<file path="src/rtl/ntt_sched_if.sv">
// Issue bus between the NTT sequencer and the butterfly pipeline / controller.
// The sequencer side takes the master view; the consumer side takes the slave view.
interface ntt_sched_if;
  logic       start;
  logic       mode;
  logic       stall;
  logic       busy;
  logic       done;
  logic       o_v;
  logic       o_last;
  logic       o_done;
  logic       o_sel;
  logic [7:0] addr_up;
  logic [7:0] addr_dn;
  logic [6:0] zeta_idx;
  logic [2:0] layer;

  modport master (
    input  start, mode, stall,
    output busy, done, o_v, o_last, o_done, o_sel,
    output addr_up, addr_dn, zeta_idx, layer
  );

  modport slave (
    output start, mode, stall,
    input  busy, done, o_v, o_last, o_done, o_sel,
    input  addr_up, addr_dn, zeta_idx, layer
  );
endinterface

</file>
<file path="src/rtl/ntt_sched.sv">
// ntt_sched: issue sequencer for a 256-point Kyber NTT/INTT butterfly pipeline.
// Seven layers of 128 butterflies, one per cycle, with a fixed drain gap after
// each layer so reads of the next layer never overtake write-backs of this one.
// Every output is a register loaded from the state of the previous cycle.
module ntt_sched #(
  parameter int DRAIN = 8
) (
  input  logic        clk,
  input  logic        rst,
  ntt_sched_if.master io_sched
);

  localparam int         N          = 256;
  localparam logic [6:0] LAST_BF    = 7'(N / 2 - 1);
  localparam logic [7:0] DRAIN_LAST = 8'(DRAIN - 1);
  localparam logic [2:0] LAST_LAYER = 3'd6;

  typedef enum logic [1:0] {
    ST_IDLE  = 2'd0,
    ST_ISSUE = 2'd1,
    ST_DRAIN = 2'd2,
    ST_FIN   = 2'd3
  } state_t;

  state_t     r_state;
  state_t     w_state_nxt;
  logic [6:0] r_bf;
  logic [6:0] w_bf_nxt;
  logic [2:0] r_layer;
  logic [2:0] w_layer_nxt;
  logic [7:0] r_cnt;
  logic [7:0] w_cnt_nxt;
  logic       r_sel;
  logic       w_sel_nxt;
  logic       w_issue;

  logic       r_busy;
  logic       r_done;
  logic       r_v;
  logic       r_last;
  logic       r_fin;
  logic [7:0] r_addr_up;
  logic [7:0] r_addr_dn;
  logic [6:0] r_zeta;
  logic [2:0] r_layer_o;

  logic [2:0] w_lg;
  logic [7:0] w_len;
  logic [7:0] w_g;
  logic [7:0] w_o;
  logic [7:0] w_up;
  logic [7:0] w_dn;
  logic [6:0] w_zeta;

  // State register.
  always_ff @(posedge clk or posedge rst) begin
    if (rst) begin
      r_state <= ST_IDLE;
    end else begin
      r_state <= w_state_nxt;
    end
  end

  // Next-state and counter update; a butterfly issues only in ISSUE without stall.
  always_comb begin
    w_state_nxt = r_state;
    w_bf_nxt    = r_bf;
    w_layer_nxt = r_layer;
    w_cnt_nxt   = r_cnt;
    w_sel_nxt   = r_sel;
    w_issue     = 1'b0;
    case (r_state)
      ST_IDLE: begin
        // The done-pulse cycle still belongs to the finished transform.
        if (io_sched.start && !r_done) begin
          w_state_nxt = ST_ISSUE;
          w_sel_nxt   = io_sched.mode;
          w_layer_nxt = 3'd0;
          w_bf_nxt    = 7'd0;
          w_cnt_nxt   = 8'd0;
        end else begin
          w_state_nxt = ST_IDLE;
        end
      end
      ST_ISSUE: begin
        if (!io_sched.stall) begin
          w_issue = 1'b1;
          if (r_bf == LAST_BF) begin
            w_state_nxt = ST_DRAIN;
            w_cnt_nxt   = 8'd0;
          end else begin
            w_bf_nxt = r_bf + 7'd1;
          end
        end else begin
          w_state_nxt = ST_ISSUE;
        end
      end
      ST_DRAIN: begin
        if (r_cnt == DRAIN_LAST) begin
          if (r_layer == LAST_LAYER) begin
            w_state_nxt = ST_FIN;
          end else begin
            w_state_nxt = ST_ISSUE;
            w_layer_nxt = r_layer + 3'd1;
            w_bf_nxt    = 7'd0;
          end
        end else begin
          w_cnt_nxt = r_cnt + 8'd1;
        end
      end
      ST_FIN: begin
        w_state_nxt = ST_IDLE;
      end
      default: begin
        w_state_nxt = ST_IDLE;
      end
    endcase
  end

  // Butterfly geometry: len = 2^lg, g = bf >> lg, o = bf & (len-1), shifts only.
  always_comb begin
    if (r_sel) begin
      w_lg = r_layer + 3'd1;
    end else begin
      w_lg = 3'd7 - r_layer;
    end
    w_len = 8'd1 << w_lg;
    w_g   = {1'b0, r_bf} >> w_lg;
    w_o   = {1'b0, r_bf} & (w_len - 8'd1);
    w_up  = (w_g << ({1'b0, w_lg} + 4'd1)) | w_o;
    w_dn  = w_up + w_len;
    if (r_sel) begin
      w_zeta = 7'((8'd1 << (4'd8 - {1'b0, w_lg})) - 8'd1 - w_g);
    end else begin
      w_zeta = 7'((8'd1 << (3'd7 - w_lg)) + w_g);
    end
  end

  // Counters, latched mode and registered issue outputs; address fields hold while stalled.
  always_ff @(posedge clk or posedge rst) begin
    if (rst) begin
      r_bf      <= 7'd0;
      r_layer   <= 3'd0;
      r_cnt     <= 8'd0;
      r_sel     <= 1'b0;
      r_busy    <= 1'b0;
      r_done    <= 1'b0;
      r_v       <= 1'b0;
      r_last    <= 1'b0;
      r_fin     <= 1'b0;
      r_addr_up <= 8'd0;
      r_addr_dn <= 8'd0;
      r_zeta    <= 7'd0;
      r_layer_o <= 3'd0;
    end else begin
      r_bf    <= w_bf_nxt;
      r_layer <= w_layer_nxt;
      r_cnt   <= w_cnt_nxt;
      r_sel   <= w_sel_nxt;
      r_busy  <= (r_state != ST_IDLE);
      r_done  <= (r_state == ST_FIN);
      r_v     <= w_issue;
      r_last  <= w_issue && (r_layer == LAST_LAYER);
      r_fin   <= w_issue && (r_layer == LAST_LAYER) && (r_bf == LAST_BF);
      if (w_issue) begin
        r_addr_up <= w_up;
        r_addr_dn <= w_dn;
        r_zeta    <= w_zeta;
        r_layer_o <= r_layer;
      end
    end
  end

  assign io_sched.busy     = r_busy;
  assign io_sched.done     = r_done;
  assign io_sched.o_v      = r_v;
  assign io_sched.o_last   = r_last;
  assign io_sched.o_done   = r_fin;
  assign io_sched.o_sel    = r_sel;
  assign io_sched.addr_up  = r_addr_up;
  assign io_sched.addr_dn  = r_addr_dn;
  assign io_sched.zeta_idx = r_zeta;
  assign io_sched.layer    = r_layer_o;

endmodule

</file>
<file path="src/flat_wrapper.sv">
// flat-port wrapper written by rule: the top's interface ports become plain ports
module ntt_sched_flat 
#(
  parameter int DRAIN = 8
)
  (clk, rst, io_sched_start, io_sched_mode, io_sched_stall, io_sched_busy, io_sched_done, io_sched_o_v, io_sched_o_last, io_sched_o_done, io_sched_o_sel, io_sched_addr_up, io_sched_addr_dn, io_sched_zeta_idx, io_sched_layer);
  ntt_sched_if io_sched_i ();
  input  logic clk;
  input  logic rst;
  input wire logic [$bits(io_sched_i.start)-1:0] io_sched_start;
  input wire logic [$bits(io_sched_i.mode)-1:0] io_sched_mode;
  input wire logic [$bits(io_sched_i.stall)-1:0] io_sched_stall;
  output wire logic [$bits(io_sched_i.busy)-1:0] io_sched_busy;
  output wire logic [$bits(io_sched_i.done)-1:0] io_sched_done;
  output wire logic [$bits(io_sched_i.o_v)-1:0] io_sched_o_v;
  output wire logic [$bits(io_sched_i.o_last)-1:0] io_sched_o_last;
  output wire logic [$bits(io_sched_i.o_done)-1:0] io_sched_o_done;
  output wire logic [$bits(io_sched_i.o_sel)-1:0] io_sched_o_sel;
  output wire logic [$bits(io_sched_i.addr_up)-1:0] io_sched_addr_up;
  output wire logic [$bits(io_sched_i.addr_dn)-1:0] io_sched_addr_dn;
  output wire logic [$bits(io_sched_i.zeta_idx)-1:0] io_sched_zeta_idx;
  output wire logic [$bits(io_sched_i.layer)-1:0] io_sched_layer;
  assign io_sched_i.start = io_sched_start;
  assign io_sched_i.mode = io_sched_mode;
  assign io_sched_i.stall = io_sched_stall;
  assign io_sched_busy = io_sched_i.busy;
  assign io_sched_done = io_sched_i.done;
  assign io_sched_o_v = io_sched_i.o_v;
  assign io_sched_o_last = io_sched_i.o_last;
  assign io_sched_o_done = io_sched_i.o_done;
  assign io_sched_o_sel = io_sched_i.o_sel;
  assign io_sched_addr_up = io_sched_i.addr_up;
  assign io_sched_addr_dn = io_sched_i.addr_dn;
  assign io_sched_zeta_idx = io_sched_i.zeta_idx;
  assign io_sched_layer = io_sched_i.layer;
  ntt_sched #(.DRAIN(DRAIN)) u_core (.clk(clk), .rst(rst), .io_sched(io_sched_i));
endmodule
</file>
<file path="config.mk">
export PLATFORM = ihp-sg13g2
export DESIGN_NAME = ntt_sched_flat
export DESIGN_NICKNAME = d
export VERILOG_FILES = /design/src/rtl/ntt_sched_if.sv /design/src/rtl/ntt_sched.sv /design/src/flat_wrapper.sv
export SDC_FILE = /design/constraint.sdc
export NUM_CORES = 1
export LEC_CHECK = 0
export BUFFER_PORTS_ARGS = -buffer_cell sg13g2_buf_2
export CAP_MARGIN = 20
export CORE_ASPECT_RATIO = 0.5
export CORE_MARGIN = 22
export CORE_UTILIZATION = 59
export DETAILED_ROUTE_END_ITERATION = 10
export GPL_ROUTABILITY_DRIVEN = 0
export PLACE_DENSITY = 0.82
export REMOVE_ABC_BUFFERS = 1
export SETUP_SLACK_MARGIN = 0.05
export SYNTH_ARGS = -nofsm -noshare
export SYNTH_HDL_FRONTEND = slang
export SYNTH_SLANG_ARGS = --single-unit
</file>
<file path="constraint.sdc">
create_clock -name clk -period 1.6 [get_ports clk]
set_input_delay 0 -clock clk [delete_from_list [all_inputs] [get_ports clk]]
set_output_delay 0 -clock clk [all_outputs]
set_load 0.01 [all_outputs]
</file>
==> impl_metrics.json, run 1 <==
{
  "status": "finished, final reports clean",
  "slowest_stage": "dfrbpq_1",
  "drive_gt1_share_pct": 12.7,
  "power_density_mw_per_mm2": 603,
  "setup_viol_count_final": 0,
  "slew_violations": 0,
  "grt_pass1_wl_um": 18400,
  "clkTransAtPathRegs_ns": 0.03,
  "cts_tree": "done",
  "rsz0062_at_grt": "no",
  "metal2_length_um": 5510,
  "drtIter0Drc": 266,
  "critPathKind": "flop to flop",
  "n_tap_cell": 0,
  "clock_latency_ns": 0.18,
  "wl_metal4_um": 805,
  "grt.total_usage_pct": 7.58,
  "drc": 0,
  "worstSetupStartpointType": "flop",
  "grt_pass1_vias": 2958,
  "syn_inst": 387,
  "cts_buffer_depth": 2,
  "hold_class": "input port to flop",
  "fin_crit_sh_pct": 91.2,
  "htreeDepth": 3,
  "viasPerCell": 6.80,
  "period_needed_ns": 1.46,
  "p_comb_share_pct": 23.9,
  "n_antenna_cell": 0,
  "synth-seq-cells": 52,
  "fmax_mhz": 686,
  "syn-cell-area_mm2": 0.00571,
  "fin_util_pct": 68.2,
  "tightest_slew_ns": 0.430,
  "cts_sinks": 52,
  "drt-total-wl_um": 11700,
  "coreArea_mm2": 0.00944,
  "wl_metal3_um": 5330,
  "cts-root-buf": "buf_8",
  "cp.required_ns": 1.65,
  "dieArea_mm2": 0.0208,
  "path_max_fanout": 8,
  "cts_made_buffers": 9,
  "end_kind": "flop",
  "peakVddDrop_uv": 4810,
  "crit_chain": "buf_2 > nand2_2 > nand2_2 > xnor2_1 > buf_1 > mux2_2 > a22oi_1 > and3_1 > a22oi_1",
  "avgSynthCellArea_um2": 14.8,
  "slew_headroom_pct": 82.9,
  "grt-ovfl-total": 0,
  "synthDistinctLibCells": 32,
  "p_sw_uw": 964,
  "routedWlPerCell_um": 25.2,
  "antenna_found_initial": 0,
  "final_antenna_net_count": 0,
  "portBuffers": 36,
  "seq_power_share_pct": 56.9,
  "die_height_um": 114,
  "drt_first_pass_iters": 5,
  "ys.warnings.count": 1,
  "slowest_delay_ns": 0.22,
  "cap_violations": 0,
  "num_io_pins": 37,
  "hpwl_um": 9000,
  "grt_start_max_net_pins": 9,
  "die_x_um": 183,
  "cp.arrival_ns": 1.51,
  "start_util_pct": 60.5,
  "ctsResizeCount": 0,
  "hold_viol": 0,
  "vias": 3167,
  "syn_to_final_growth_pct": 12.7,
  "clkPwrFrac_pct": 19.2,
  "row_count": 18,
  "swShare_pct": 24.8,
  "p_leak_nw": 221,
  "total_power_mw": 3.88,
  "seq_area_frac_synth_pct": 44.6,
  "final_nets": 469,
  "internal_power_mw": 2.92,
  "finalClockSkew_ns": 0.00339,
  "drv_fanout": 0
}
[cell type report]
cell class,instances,area (µm²)
clock inverter,4,21.8
sequential,52,2550
clock buffer,9,212
multi-input combinational,279,2740
inverter,29,158
fill,479,3000
timing repair buffer,93,757
[logic make-up after synthesis]
kind of cell	share of synthesized area, %
simple gates	21.0
buf+inv	7.43
flops	44.6
xor+xnor	1.78
compound gates	21.6
mux	3.62
[worst paths after layout]
kind / start / end / slack, ns / depth (start not counted)
worst min-delay path: io_sched_start / u_core.io_sched.o_sel$_DFFE_PP0P_ / 0.14 / 5
min in group asynchronous: rst / u_core.r_cnt[5]$_DFFE_PP0P_ / 0.27 / 3
max in group asynchronous: rst / u_core.io_sched.o_done$_DFF_PP0_ / 1.03 / 4
worst max-delay path: u_core.r_layer[1]$_DFFE_PP0P_ / u_core.io_sched.addr_dn[5]$_DFFE_PP0P_ / 0.14 / 9
worst max register to register: u_core.r_layer[1]$_DFFE_PP0P_ / u_core.io_sched.addr_dn[5]$_DFFE_PP0P_ / 0.14 / 9
worst min register to register: u_core.io_sched.layer[1]$_DFFE_PP0P_ / u_core.io_sched.layer[1]$_DFFE_PP0P_ / 0.28 / 2
[critical path: cells and delay by family (launching register included)]
family	cells	cell delay, ns
flip-flops	1	0.22
AND/OR/NAND/NOR	3	0.31
buffers and inverters	2	0.27
AO/OA/AOI/OAI	2	0.16
multiplexers	1	0.20
XOR/XNOR	1	0.18
[cell usage after synthesis]
cell / instances / area share, %
nor2_2: 2 / 0.38
buf_1: 13 / 1.7
buf_2: 9 / 1.4
dfrbpq_1: 52 / 45
a21oi_1: 33 / 5.2
mux2_2: 2 / 0.70
o21ai_1: 60 / 9.5
xnor2_1: 6 / 1.5
nand2_1: 36 / 4.6
buf_8: 2 / 0.83
nand4_1: 5 / 0.95
and2_1: 4 / 0.64
nand3b_1: 2 / 0.44
mux2_1: 5 / 1.6
a221oi_1: 4 / 1.0
buf_4: 3 / 0.76
inv_1: 29 / 2.8
nor2b_2: 1 / 0.22
xor2_1: 1 / 0.25
or3_1: 1 / 0.22
nor2_1: 26 / 3.3
nor3_1: 10 / 1.6
or2_1: 4 / 0.64
nand2_2: 4 / 0.76
nor2b_1: 12 / 1.9
mux4_1: 2 / 1.3
a21o_1: 9 / 2.0
nand3_1: 16 / 2.5
nand2b_1: 7 / 1.1
and3_1: 6 / 1.3
nor4_2: 1 / 0.38
a22oi_1: 20 / 3.8
[power by group through the flow]
stage | Sequential [mW] | Clock [mW] | Combinational, mW
6_report | 2.21 | 0.745 | 0.928
5_1_grt | 2.23 | 0.808 | 1.01
4_1_cts | 2.21 | 0.759 | 0.906
3_5_place_dp | 2.22 | 0 | 0.900
3_3_place_gp | 2.21 | 0 | 0.877
2_1_floorplan | 2.27 | 0 | 0.477
[what timing repair did]
action	4_1_cts	5_1_grt
setup endpoints to repair	0	3
hold buffers	1	0
setup buffers	0	5
endpoints found under the hold margin	1	0
[per-stage QoR]
step	instances	hold WS, ns	setup TNS [ns]	setup slack (ns)	instance area, µm²
5_1_grt	466	0.154	0	0.0536	6440
6_report	466	0.138	0	0.141	6440
3_3_place_gp	447	0.174	0	0.224	6150
4_1_cts	461	0.126	0	0.145	6400
3_5_place_dp	447	0.169	0	0.166	6150
2_1_floorplan	360	0.0956	-0.393	-0.0879	5450
[registers in the layout (all words and copies together), names as in the netlist, 2 cells and up]
signal / cells
u_core.io_sched.addr_up: 8
u_core.r_state: 2
u_core.r_cnt: 8
u_core.io_sched.addr_dn: 8
u_core.r_layer: 3
u_core.io_sched.zeta_idx: 7
u_core.r_bf: 7
u_core.io_sched.layer: 3
[cell usage in the layout, fill, tap and decap left out, drive strengths merged]
cell type / count
a21o: 9
a21oi: 33
a221oi: 4
a22oi: 20
and2: 4
and3: 6
buf: 101
dfrbpq: 52
dlygate4sd3: 1
inv: 33
mux2: 7
mux4: 2
nand2: 40
nand2b: 7
nand3: 16
nand3b: 2
nand4: 5
nor2: 28
nor2b: 13
nor3: 10
nor4: 1
o21ai: 60
or2: 4
or3: 1
xnor2: 6
xor2: 1
[per-layer routing]
layer   global-route usage, %  up-vias  share of wire (%)
Metal1                      -     1547                  -
Metal2                   19.0     1427                 47
Metal3                   12.1      184                 45
Metal4                  0.136        9                6.9
Metal5                      0        -               0.79
No activity file was read; power rests on OpenSTA's default activity.
==> inputs of run 2 (changes only) <==
CELL_PAD_IN_SITES_DETAIL_PLACEMENT = 1   (was unset)
CELL_PAD_IN_SITES_GLOBAL_PLACEMENT = 1   (was unset)
CORE_UTILIZATION = 47   (was 59)
PLACE_DENSITY = unset   (was 0.82)
PLACE_DENSITY_LB_ADDON = 0.1   (was unset)
==> impl_metrics.json, run 2 (synthesis gave the netlist of run 1 again) <==
{
  "status": "finished, final reports clean",
  "grt_pass1_wl_um": 21500,
  "hpwl_um": 10500,
  "end_kind": "flop",
  "drc": 0,
  "p_comb_share_pct": 23.9,
  "grt-ovfl-total": 0,
  "drt-total-wl_um": 13500,
  "final_antenna_net_count": 0,
  "worstSetupStartpointType": "flop",
  "setup-tns-final_ns": 0,
  "path_max_fanout": 8,
  "routedWlPerCell_um": 29.1,
  "p_leak_nw": 316,
  "portBuffers": 36,
  "p_sw_uw": 997,
  "slew_headroom_pct": 87.0,
  "cts_sinks": 52,
  "power_density_mw_per_mm2": 607,
  "total_power_mw": 3.90,
  "ff_latch_area_mm2": 0.00255,
  "rsz0062_at_grt": "no",
  "cts_tree": "done",
  "clkPwrFrac_pct": 19.5,
  "cts-root-buf": "buf_8",
  "grt_pass1_vias": 3234,
  "drt_first_pass_iters": 4,
  "grt.total_usage_pct": 7.79,
  "cap_violations": 0,
  "setup_viol_count_final": 0,
  "antenna_found_initial": 0,
  "slew_violations": 0,
  "fmax_mhz": 686,
  "start_util_pct": 48.6,
  "cts_buffer_depth": 2,
  "drtIter0Drc": 163,
  "clkTransAtPathRegs_ns": 0.03,
  "die_x_um": 200,
  "viasPerCell": 6.59,
  "syn_to_final_growth_pct": 12.6,
  "metal2_length_um": 6810,
  "r2r_slack_ns": 0.14,
  "mostFrequentLayoutCells": "60 x o21ai_1, 52 x dfrbpq_1, 50 x buf_1, 39 x buf_2, 36 x nand2_1",
  "hold_class": "input port to flop",
  "n_tap_cell": 0,
  "die_height_um": 122,
  "final_common_cell": "o21ai_1",
  "n_antenna_cell": 0,
  "drive_gt1_share_pct": 13.1,
  "vias": 3056,
  "finalClockSkew_ns": 0.00635,
  "swShare_pct": 25.6,
  "grt_start_max_net_pins": 9,
  "tightest_slew_ns": 0.325,
  "final_nets": 467,
  "num_io_pins": 37,
  "clock_latency_ns": 0.19,
  "critPathKind": "flop to flop",
  "wl_metal3_um": 6480,
  "peakVddDrop_uv": 5290,
  "wl_metal4_um": 211,
  "dieArea_mm2": 0.0244,
  "htreeDepth": 3,
  "cp.required_ns": 1.65,
  "fin_crit_sh_pct": 91.1,
  "drv_fanout": 0,
  "period_needed_ns": 1.46,
  "fill_cells": 836,
  "row_count": 20,
  "internal_power_mw": 2.90,
  "cts_made_buffers": 9,
  "coreArea_mm2": 0.0118,
  "multi_input_area_mm2": 0.00274,
  "cp.arrival_ns": 1.51,
  "hold_ws_ns": 0.130,
  "hold_viol": 0,
  "seq_power_share_pct": 56.7
}
-- run 2: cell types whose count changed in the layout (fill, tap and decap cells not counted), sizes merged --
cell	previous run	this run
buf	101	99
-- run 2: timing repair --
item	in CTS	in global routing
endpoints found under the hold margin	1	0
setup buffers	2	1
hold buffers	1	0
gates resized for setup	0	3
pin swaps	1	1
setup endpoints to repair	1	12
-- run 2: path summary, 6_finish.rpt --
kind                                                      startpoint                                      end  depth (start not counted)
max in group asynchronous                                        rst     u_core.io_sched.layer[1]$_DFFE_PP0P_                          4
worst max register to register         u_core.r_layer[2]$_DFFE_PP0P_   u_core.io_sched.addr_dn[6]$_DFFE_PP0P_                          6
worst min-delay path                                  io_sched_stall  u_core.io_sched.zeta_idx[6]$_DFFE_PP0P_                          3
worst max-delay path                   u_core.r_layer[2]$_DFFE_PP0P_   u_core.io_sched.addr_dn[6]$_DFFE_PP0P_                          6
worst min register to register  u_core.io_sched.layer[2]$_DFFE_PP0P_     u_core.io_sched.layer[2]$_DFFE_PP0P_                          2
min in group asynchronous                                        rst               u_core.r_bf[5]$_DFFE_PP0P_                          2
-- run 2: stage by stage --
stage / std cells / cell area (µm²) / util, % / setup WS [ns]
6_report: 464 / 6430 / 54.7 / 0.142
5_1_grt: 464 / 6430 / 54.7 / 0.0565
4_1_cts: 463 / 6410 / 54.5 / 0.138
3_5_place_dp: 447 / 6150 / 52.3 / 0.0595
3_3_place_gp: 447 / 6150 / 52.3 / 0.167
2_1_floorplan: 360 / 5450 / - / -0.0879
-- run 2: final cells by class --
class / count / share of cell area (%)
multi-input cells: 279 / 42.7
flip-flops and latches: 52 / 39.6
inverters: 29 / 2.48
repair buffers: 91 / 11.6
clock inverters: 4 / 0.339
clock buffers: 9 / 3.30
-- run 2: power groups by stage --
stage	logic [mW]	clock network, mW	registers [mW]
finish	0.931	0.759	2.21
global route	1.03	0.825	2.23
CTS	0.933	0.777	2.21
detailed placement	0.921	0	2.23
global placement	0.902	0	2.22
floorplan	0.477	0	2.27
-- run 2: metal layers --
| layer | vias to the layer above | share of wire (%) | global-route usage, % |
|---|---|---|---|
| Metal3 | 50 | 48 | 13.1 |
| Metal1 | 1536 | - | - |
| Metal2 | 1468 | 50 | 18.9 |
| Metal4 | 2 | 1.6 | 0 |
| Metal5 | - | 0.074 | 0 |
-- run 2: worst max-delay path: stages, from the launching register on --
cell      delay (ns)
dfrbpq_1        0.28
buf_1           0.13
xnor2_1         0.17
buf_1           0.21
xnor2_1         0.18
a221oi_1        0.26
a22oi_1         0.10
==> inputs of run 3 (changes only) <==
clock period = 1.5 ns   (was 1.6 ns; I/O delays follow)
==> impl_metrics.json, run 3 (synthesis gave the netlist of run 1 again) <==
{
  "dieArea_mm2": 0.0244,
  "setup_slack_ns": 0.117,
  "cts-root-buf": "buf_8",
  "power_density_mw_per_mm2": 638,
  "cp.arrival_ns": 1.45,
  "die_x_um": 200,
  "routedWlPerCell_um": 29.4,
  "fill_cells": 830,
  "drive_gt1_share_pct": 17.0,
  "drv_fanout": 0,
  "multi_input_area_mm2": 0.00277,
  "row_count": 20,
  "finalClockSkew_ns": 0.00620,
  "hold_viol": 0,
  "slew_violations": 0,
  "grt_start_max_net_pins": 9,
  "critPathKind": "flop to flop",
  "cts_tree": "done",
  "mostFrequentLayoutCells": "60 x o21ai_1, 51 x buf_1, 50 x buf_2, 49 x dfrbpq_1, 35 x nand2_1",
  "worstReg2RegStart": "u_core.r_layer[0]$_DFFE_PP0P_",
  "period_needed_ns": 1.38,
  "ff_latch_area_mm2": 0.00255,
  "die_height_um": 122,
  "slew_headroom_pct": 89.8,
  "grt_pass1_vias": 3308,
  "grt-ovfl-total": 0,
  "grt_pass1_wl_um": 22200,
  "fin_crit_sh_pct": 92.2,
  "worstRegToRegCells": 8,
  "coreArea_mm2": 0.0118,
  "portBuffers": 36,
  "hpwl_um": 10700,
  "final_antenna_net_count": 0,
  "peakVddDrop_uv": 5530,
  "grt.total_usage_pct": 7.95,
  "path_max_fanout": 8,
  "vias": 3211,
  "status": "finished, final reports clean",
  "cp.required_ns": 1.56,
  "viasPerCell": 6.75,
  "n_tap_cell": 0,
  "setup-tns-final_ns": 0,
  "antenna_found_initial": 0,
  "dp.cells": 457,
  "start_util_pct": 48.6,
  "place_ws_ns": 0.0279,
  "cts_buffer_depth": 2,
  "drtIter0Drc": 217,
  "final_nets": 479,
  "n_antenna_cell": 0,
  "critPathLaunch": "u_core.r_layer[0]$_DFFE_PP0P_",
  "drt_first_pass_iters": 4,
  "syn_to_final_growth_pct": 15.1,
  "drt-total-wl_um": 14000,
  "stdcell_count": 476,
  "total_power_mw": 4.19,
  "cts_made_buffers": 9,
  "tightest_slew_ns": 0.257,
  "num_io_pins": 37,
  "cap_violations": 0,
  "clock_latency_ns": 0.18,
  "htreeDepth": 3,
  "end_kind": "flop",
  "worstSetupStartpointType": "flop",
  "final_common_cell": "o21ai_1",
  "fin_util_pct": 55.9,
  "drc": 0,
  "p_leak_nw": 310,
  "cts_sinks": 52,
  "rsz0062_at_grt": "no",
  "fmax_mhz": 723,
  "clkTransAtPathRegs_ns": 0.04,
  "hold_class": "input port to asynchronous set/reset pin",
  "setup_viol_count_final": 0
}
[run 3: changes by cell type in the layout (fill, tap and decap cells not counted), moves of 2 or more]
| cell | delta |
|---|---|
| buf_2 | +11 |
| dfrbpq_1 | -3 |
| dfrbpq_2 | +3 |
| a21oi_1 | -2 |
| a21oi_2 | +2 |
| and3_1 | -2 |
| and3_2 | +2 |
| nor2b_1 | -2 |
| nor2b_2 | +2 |
[run 3: power breakdown]
group	internal [mW]	switching (mW)
Sequential	2.24	0.126
Clock	0.450	0.360
Combinational	0.433	0.588
[run 3: repair_timing]
item | in CTS | in global routing
hold buffers | 1 | 0
gates resized for setup | 3 | 17
setup buffers | 0 | 5
endpoints found under the setup margin | 3 | 30
endpoints found under the hold margin | 1 | 0
pin swaps | 1 | 4
[run 3: path summary, 6_finish.rpt]
kind / to / slack (ns)
max: u_core.r_bf[4]$_DFFE_PP0P_ / 0.12
min: u_core.r_bf[6]$_DFFE_PP0P_ / 0.17
max reg2reg: u_core.r_bf[4]$_DFFE_PP0P_ / 0.12
min reg2reg: u_core.io_sched.layer[1]$_DFFE_PP0P_ / 0.29
max in group asynchronous: u_core.io_sched.layer[1]$_DFFE_PP0P_ / 0.72
min in group clk: u_core.io_sched.o_sel$_DFFE_PP0P_ / 0.19
[run 3: final cells by class]
class	count	area share, %
clock buffers	9	3.23
clock inverters	4	0.331
inverters	29	2.40
multi-input cells	279	42.1
flip-flops and latches	52	38.8
repair buffers	103	13.1
[run 3: metal layers]
layer | wire length, µm | track usage (%) | vias up
Metal3 | 6440 | 12.9 | 115
Metal2 | 6920 | 19.8 | 1534
Metal5 | 0 | 0 | -
Metal4 | 622 | 0.0576 | 0
Metal1 | - | - | 1562
[run 3: metrics by stage]
step,area [µm²],hold WS (ns)
floorplan,5450,0.0956
global placement,6220,0.163
detailed placement,6230,0.168
CTS,6480,0.167
global route,6580,0.184
finish,6580,0.173
[run 3: critical path, cell delays in order, from the launching register on]
cell	delay, ns
dfrbpq_2	0.23
buf_2	0.12
nand3b_1	0.10
nand4_1	0.16
a22oi_1	0.22
nand2_2	0.13
nor3_1	0.14
xnor2_1	0.12
nor2_1	0.05
